`src/rtl/pc_pkg.sv`:
```
// pc_pkg: shared definitions for the PC prediction slice.
//   - pc_action_e      : PC action codes used by the fetch stage.
//   - COND_*           : resolve_cond encodings (Never=0 .. Lez=7).
//   - CTR_*            : 2-bit saturating counter reset/allocate/limit values.
//   - ctr_update()     : saturating counter step used by the table update.
package pc_pkg;

  typedef enum logic [1:0] {
    PC_ACT_SEQ    = 2'd0,
    PC_ACT_BRANCH = 2'd1,
    PC_ACT_JUMP   = 2'd2,
    PC_ACT_TRAP   = 2'd3
  } pc_action_e;

  localparam logic [2:0] COND_NEVER  = 3'd0;
  localparam logic [2:0] COND_ALWAYS = 3'd1;
  localparam logic [2:0] COND_EQ     = 3'd2;
  localparam logic [2:0] COND_NE     = 3'd3;
  localparam logic [2:0] COND_GEZ    = 3'd4;
  localparam logic [2:0] COND_LTZ    = 3'd5;
  localparam logic [2:0] COND_GTZ    = 3'd6;
  localparam logic [2:0] COND_LEZ    = 3'd7;

  // Counter value after reset: weakly not-taken.
  localparam logic [1:0] CTR_RESET        = 2'd1;
  // Unconditional jumps start strongly taken, conditional branches weakly taken.
  localparam logic [1:0] CTR_ALLOC_ALWAYS = 2'd3;
  localparam logic [1:0] CTR_ALLOC_COND   = 2'd2;
  localparam logic [1:0] CTR_MAX          = 2'd3;
  localparam logic [1:0] CTR_MIN          = 2'd0;

  function automatic logic [1:0] ctr_update(input logic [1:0] ctr, input logic taken);
    logic [1:0] res;
    res = ctr;
    if (taken) begin
      if (ctr != CTR_MAX) res = ctr + 2'd1;
      else                res = ctr;
    end else begin
      if (ctr != CTR_MIN) res = ctr - 2'd1;
      else                res = ctr;
    end
    return res;
  endfunction

endpackage

```
`src/rtl/pc_condition.sv`:
```
// pc_condition: combinational evaluation of the actual branch outcome.
//   cond_i     : resolve_cond encoding from pc_pkg (COND_*)
//   zeroflag_i : ALU zero/compare flag
//   zeroreg_i  : source register equals zero
//   actual_o   : 1 when the branch/jump is actually taken
module pc_condition
  import pc_pkg::*;
(
  input  logic [2:0] cond_i,
  input  logic       zeroflag_i,
  input  logic       zeroreg_i,
  output logic       actual_o
);

  // Map each condition kind onto the flags it depends on.
  always_comb begin
    actual_o = 1'b0;
    case (cond_i)
      COND_NEVER:  actual_o = 1'b0;
      COND_ALWAYS: actual_o = 1'b1;
      COND_EQ:     actual_o = zeroflag_i;
      COND_NE:     actual_o = !zeroflag_i;
      COND_GEZ:    actual_o = !zeroflag_i;
      COND_LTZ:    actual_o = zeroflag_i;
      COND_GTZ:    actual_o = !zeroflag_i && !zeroreg_i;
      COND_LEZ:    actual_o = zeroflag_i || zeroreg_i;
      default:     actual_o = 1'b0;
    endcase
  end

endmodule

```
`src/rtl/pc_predict.sv`:
```
// pc_predict: direct-mapped branch target predictor with 2-bit counters.
//   clock, reset_n          : rising-edge clock, async active-low reset
//   fetch_pc                : PC looked up combinationally
//   predict_hit/_taken/_target : lookup result (target = fetch_pc+4 if not taken)
//   resolve_*               : resolving branch/jump, drives table update
//   zeroflag, zeroreg       : flags for outcome evaluation
//   redirect_valid/_pc      : registered one-cycle mispredict redirect
//   stat_clear              : synchronous clear of both statistics counters
//   stat_branches/_mispredicts : saturating statistics
module pc_predict
  import pc_pkg::*;
#(
  parameter int WIDTH     = 32,
  parameter int ENTRIES   = 16,
  parameter int STAT_BITS = 16
) (
  input  logic                 clock,
  input  logic                 reset_n,
  input  logic [WIDTH-1:0]     fetch_pc,
  output logic                 predict_hit,
  output logic                 predict_taken,
  output logic [WIDTH-1:0]     predict_target,
  input  logic                 resolve_valid,
  input  logic [WIDTH-1:0]     resolve_pc,
  input  logic [2:0]           resolve_cond,
  input  logic                 zeroflag,
  input  logic                 zeroreg,
  input  logic [WIDTH-1:0]     resolve_target,
  input  logic                 resolve_pred_taken,
  input  logic [WIDTH-1:0]     resolve_pred_target,
  output logic                 redirect_valid,
  output logic [WIDTH-1:0]     redirect_pc,
  input  logic                 stat_clear,
  output logic [STAT_BITS-1:0] stat_branches,
  output logic [STAT_BITS-1:0] stat_mispredicts
);

  localparam int IDX   = $clog2(ENTRIES);
  localparam int TAG_W = WIDTH - IDX - 2;
  localparam logic [WIDTH-1:0]     PC_STEP  = WIDTH'(4);
  localparam logic [STAT_BITS-1:0] STAT_MAX = {STAT_BITS{1'b1}};
  localparam logic [STAT_BITS-1:0] STAT_ONE = {{(STAT_BITS-1){1'b0}}, 1'b1};

  logic             valid_q  [ENTRIES];
  logic [TAG_W-1:0] tag_q    [ENTRIES];
  logic [WIDTH-1:0] target_q [ENTRIES];
  logic [1:0]       ctr_q    [ENTRIES];

  logic [IDX-1:0]   fetch_idx_s, res_idx_s;
  logic [TAG_W-1:0] fetch_tag_s, res_tag_s;
  logic             res_hit_s, actual_s, upd_s, mispredict_s;

  logic             tbl_we_s;
  logic             valid_d;
  logic [TAG_W-1:0] tag_d;
  logic [WIDTH-1:0] target_d;
  logic [1:0]       ctr_d;

  logic                 redirect_valid_q;
  logic [WIDTH-1:0]     redirect_pc_q, redirect_pc_d;
  logic [STAT_BITS-1:0] stat_br_q, stat_br_d, stat_mp_q, stat_mp_d;

  // Instruction alignment bits never take part in indexing or tagging.
  logic lowbits_unused_s;
  assign lowbits_unused_s = ^{fetch_pc[1:0], resolve_pc[1:0]};

  assign fetch_idx_s = fetch_pc[IDX+1:2];
  assign fetch_tag_s = fetch_pc[WIDTH-1:IDX+2];
  assign res_idx_s   = resolve_pc[IDX+1:2];
  assign res_tag_s   = resolve_pc[WIDTH-1:IDX+2];

  // Lookup reads only registered table state, so a same-cycle update is not visible.
  assign predict_hit    = valid_q[fetch_idx_s] && (tag_q[fetch_idx_s] == fetch_tag_s);
  assign predict_taken  = predict_hit && ctr_q[fetch_idx_s][1];
  assign predict_target = predict_taken ? target_q[fetch_idx_s] : (fetch_pc + PC_STEP);

  pc_condition u_cond (
    .cond_i     (resolve_cond),
    .zeroflag_i (zeroflag),
    .zeroreg_i  (zeroreg),
    .actual_o   (actual_s)
  );

  assign res_hit_s    = valid_q[res_idx_s] && (tag_q[res_idx_s] == res_tag_s);
  assign upd_s        = resolve_valid && (resolve_cond != COND_NEVER);
  assign mispredict_s = upd_s && ((actual_s != resolve_pred_taken) ||
                                  (actual_s && (resolve_target != resolve_pred_target)));

  // Next contents of the resolving entry: train on hit, allocate on taken miss.
  always_comb begin
    tbl_we_s = 1'b0;
    valid_d  = valid_q[res_idx_s];
    tag_d    = tag_q[res_idx_s];
    target_d = target_q[res_idx_s];
    ctr_d    = ctr_q[res_idx_s];
    if (upd_s) begin
      if (res_hit_s) begin
        tbl_we_s = 1'b1;
        ctr_d    = ctr_update(ctr_q[res_idx_s], actual_s);
        if (actual_s) target_d = resolve_target;
        else          target_d = target_q[res_idx_s];
      end else if (actual_s) begin
        tbl_we_s = 1'b1;
        valid_d  = 1'b1;
        tag_d    = res_tag_s;
        target_d = resolve_target;
        if (resolve_cond == COND_ALWAYS) ctr_d = CTR_ALLOC_ALWAYS;
        else                             ctr_d = CTR_ALLOC_COND;
      end else begin
        tbl_we_s = 1'b0;
      end
    end else begin
      tbl_we_s = 1'b0;
    end
  end

  // Redirect PC and saturating statistics; clear wins over increment.
  always_comb begin
    redirect_pc_d = redirect_pc_q;
    stat_br_d     = stat_br_q;
    stat_mp_d     = stat_mp_q;
    if (mispredict_s) redirect_pc_d = actual_s ? resolve_target : (resolve_pc + PC_STEP);
    else              redirect_pc_d = redirect_pc_q;
    if (stat_clear) begin
      stat_br_d = {STAT_BITS{1'b0}};
      stat_mp_d = {STAT_BITS{1'b0}};
    end else begin
      if (upd_s && (stat_br_q != STAT_MAX)) stat_br_d = stat_br_q + STAT_ONE;
      else                                  stat_br_d = stat_br_q;
      if (mispredict_s && (stat_mp_q != STAT_MAX)) stat_mp_d = stat_mp_q + STAT_ONE;
      else                                         stat_mp_d = stat_mp_q;
    end
  end

  // Prediction table storage.
  always_ff @(posedge clock or negedge reset_n) begin
    if (!reset_n) begin
      for (int i = 0; i < ENTRIES; i++) begin
        valid_q[i]  <= 1'b0;
        tag_q[i]    <= {TAG_W{1'b0}};
        target_q[i] <= {WIDTH{1'b0}};
        ctr_q[i]    <= CTR_RESET;
      end
    end else if (tbl_we_s) begin
      valid_q[res_idx_s]  <= valid_d;
      tag_q[res_idx_s]    <= tag_d;
      target_q[res_idx_s] <= target_d;
      ctr_q[res_idx_s]    <= ctr_d;
    end
  end

  // Redirect strobe and statistics registers.
  always_ff @(posedge clock or negedge reset_n) begin
    if (!reset_n) begin
      redirect_valid_q <= 1'b0;
      redirect_pc_q    <= {WIDTH{1'b0}};
      stat_br_q        <= {STAT_BITS{1'b0}};
      stat_mp_q        <= {STAT_BITS{1'b0}};
    end else begin
      redirect_valid_q <= mispredict_s;
      redirect_pc_q    <= redirect_pc_d;
      stat_br_q        <= stat_br_d;
      stat_mp_q        <= stat_mp_d;
    end
  end

  assign redirect_valid   = redirect_valid_q;
  assign redirect_pc      = redirect_pc_q;
  assign stat_branches    = stat_br_q;
  assign stat_mispredicts = stat_mp_q;

endmodule

```
`config.mk`:
```
export PLATFORM = ihp-sg13g2
export DESIGN_NAME = pc_predict
export DESIGN_NICKNAME = d
export VERILOG_FILES = /design/src/rtl/pc_pkg.sv /design/src/rtl/pc_condition.sv /design/src/rtl/pc_predict.sv
export SDC_FILE = /design/constraint.sdc
export NUM_CORES = 2
export LEC_CHECK = 0
export ABC_AREA = 1
export BUFFER_PORTS_ARGS = -buffer_cell sg13g2_buf_2
export CORE_MARGIN = 24
export CORE_UTILIZATION = 62
export DETAILED_ROUTE_END_ITERATION = 12
export PLACE_DENSITY = 0.88
export SYNTH_ARGS = -nofsm -noshare
export SYNTH_HDL_FRONTEND = slang
export SYNTH_SLANG_ARGS = --single-unit
```
`constraint.sdc`:
```
create_clock -name clock -period 4.3 [get_ports clock]
set_input_delay 0.86 -clock clock [delete_from_list [all_inputs] [get_ports clock]]
set_output_delay 0.86 -clock clock [all_outputs]
set_load 0.02 [all_outputs]
```
==> results.toml <==
[timing]
setup_viol = 13
layout_setup_ws_ns = -0.0767
slew_viol_final = 0
clock.fmax_mhz = 228
period_needed_ns = 4.38
setup_tns_ns = -0.579
worstMarginPinSlew_ns = 0.589
min_period_over_period_pct = 102
relSlewSlack_pct = 76.5
holdWs_ns = 0.294
clock_skew_ns = 0.0333
hold_viol_final = 0
drv_fanout = 1

[synth]
yosys.cell_count.top_type = "a21oi_1"
syn-num-nets = 7493
synth.distinct_cells = 34
synth.area.top_cells = "dfrbpq_1 48%, a21oi_1 12%, nor2_1 7.2%"
yosys-top-cells-count = "1,385 x a21oi_1, 1,048 x nor2_1, 1,041 x dfrbpq_1, 984 x inv_1, 658 x a22oi_1"
synth_area_um2 = 106000
ys_seq_elements = 1041
syn_inst = 7355
synth_area_leader_cell = "dfrbpq_1"
ys_seq_area_share_pct = 48.2
ys.flop_type = "dfrbpq_1"
yosysTopAreaCellShare_pct = 48.2
yosysWarnings = 1
syn_avg_cell_area_um2 = 14.4

[layout]
drive_gt1_share_pct = 10.1
fill_cells = 6690
final_util_pct = 72.2
area_growth_pct = 15.0
fin_area_um2 = 122000
nets = 8477
fin_cells = 8342
diodes = 0

[placed_design]
port_buffers = 236
dp_slack_ns = -0.466
placed_cells = 8113
place_congestion = 0.650
postPlaceCellArea_um2 = 113000
dp_hpwl_um = 242000

[power]
swShare_pct = 23.1
p_leak_nw = 3990
clkPwrFrac_pct = 30.7
p_switching_mw = 7.04
combPwrFrac_pct = 13.7
power_mw = 30.4
pwr-share-seq_pct = 55.6
internal-power_mw = 23.4
ir_drop_uv = 5920
p_per_area_nw_per_um2 = 250

[routing]
drc = 0
via_per_inst = 7.77
num_vias = 64777
drt_iter0_drc = 8550
drt-pass1-iter-count = 7
wl_per_cell_um = 39.1
drtAntennaViolNets = 0
drt-total-wl_um = 326000

[setup_path]
cp-start-kind = "input port"
max_stage_delay_ns = 0.30
cp_slowest_cell = "nand4_1"
worst-path-buf-inv = 3
crit_family = "simple AND/OR/NAND/NOR gates"
cp-end-kind = "output pin"
reg2reg_slack_ns = 1.16
critical_path.max_fanout = 6
cpMostUsedCell = "nor3_2"
cp_data_required_time_ns = 3.44
cp_cell_sequence = "buf_2, nand2_2, nor3_2, nand4_1, nor3_2, nand4_1, nor3_2, nand4_1, nor3_2, nand4_1, nor3_2, buf_1, nand2_2, nand2_1, nand3_1, nand2_1, buf_2"
crit_type = "in -> out"
crit_arrival_ns = 3.52

[global_route]
antenna_found_initial = 0
grt_max_degree = 17
grtUsageTotal_pct = 18.8
grt_first_pass_wirelength_um = 469000
overflow = 0
grt_pass1_vias = 58534

[outcome]
status = "finished with violations"
violations = "fanout limit, setup timing"

[floorplanning]
die-area_um2 = 213000
tapCellCount = 0
fp.coreArea_um2 = 169000
die_h_um = 461
row_count = 108
io_pins = 237
start_util_pct = 62.8
die_w_um = 461

[min_path]
hold_path_class = "reg -> reg"

[clocking]
clkSinkCount = 1041
cts_buffers = 180
clk_latency_ns = 0.43
cts-root-buf = "buf_16"
cts-htree-levels = 5
cts_max_path_buffers = 4
tritoncts = "done"
clkTransAtPathRegs_ns = 0.02

[run]
maxCapViolCount = 0
-- worst min-delay path: cells and delay by family (launching register included) --
kind | cells | cell delay (ns)
AOI/OAI and AO/OA | 1 | 0.04
DFF | 1 | 0.18
and+or+nand+nor | 1 | 0.04
-- routing by layer --
metal / vias to the layer above / routed length, µm / global-route usage (%)
Metal1: 27660 / - / -
Metal2: 29219 / 126000 / 42.4
Metal3: 7221 / 133000 / 28.0
Metal4: 677 / 57600 / 5.39
Metal5: - / 9570 / 1.33
-- state kept, by name, indices dropped and copies added (netlist names) --
register and flops:
target_q 512, tag_q 416, ctr_q 32, redirect_pc 32
stat_branches 16, stat_mispredicts 16, valid_q 16, redirect_valid 1
-- cells in the final DEF (no fill, tap or decap), types with 6 or more instances in the layout --
cell type / count
buf_1: 920
dfrbpq_1: 1041
nor4_1: 56
a21o_1: 16
nand4_1: 48
nand2b_1: 44
nand2_1: 341
nand2_2: 18
a221oi_1: 106
o21ai_1: 384
nor3_2: 12
a22oi_1: 658
buf_2: 409
nand3_1: 185
nor2_1: 1044
buf_16: 195
nand3b_1: 9
and2_1: 26
buf_4: 134
a21oi_1: 1384
nor2b_1: 22
buf_8: 53
inv_1: 980
mux2_1: 112
nor3_1: 45
and3_1: 6
xor2_1: 7
xnor2_1: 43
nor2_2: 10
or4_1: 14
-- power groups by stage --
stage | logic (mW) | clock network (mW) | registers (mW)
floorplan | 2.53 | 0 | 16.5
finish | 4.16 | 9.36 | 16.9
CTS | 3.95 | 9.26 | 16.8
detailed placement | 3.84 | 0 | 16.9
global placement | 3.63 | 0 | 16.8
global route | 4.47 | 9.62 | 17.0
-- what timing repair did --
item | CTS | global route
hold buffers | 0 | 0
gates resized for setup | 34 | 69
setup endpoints to repair | 27 | 33
setup buffers | 9 | 35
pin swaps | 8 | 36
-- final timing paths --
path                                   from                 end  depth (start not counted)
worst min-delay path              ctr_q[12]           ctr_q[12]                          2
max in group asynchronous           reset_n          tag_q[327]                          7
worst max-delay path            fetch_pc[5]  predict_target[29]                         17
worst min register to register    ctr_q[12]           ctr_q[12]                          2
worst max register to register    tag_q[35]       target_q[169]                         18
min in group asynchronous           reset_n        target_q[38]                          2
-- cells by family (layout without fill, tap and decap cells) --
group | after synthesis | count (layout) | share of synthesized area (%)
xor gates and xnor gates | 50 | 50 | 0.686
and+or+nand+nor | 1893 | 1893 | 14.3
AOI/OAI and AO/OA | 2549 | 2549 | 23.6
muxes | 112 | 112 | 1.92
buffers and inverters | 1710 | 2697 | 11.4
DFF | 1041 | 1041 | 48.2
-- cell type report --
cell class / count / area [µm²] / share of cell area (%)
clock inverter: 1 / 5.44 / 0.00447
sequential: 1041 / 51000 / 41.9
multi-input combinational: 4604 / 42900 / 35.3
inverter: 985 / 5380 / 4.42
clock buffer: 184 / 8350 / 6.86
timing repair buffer: 1527 / 14100 / 11.6
Power figures use the tool's default switching activity.
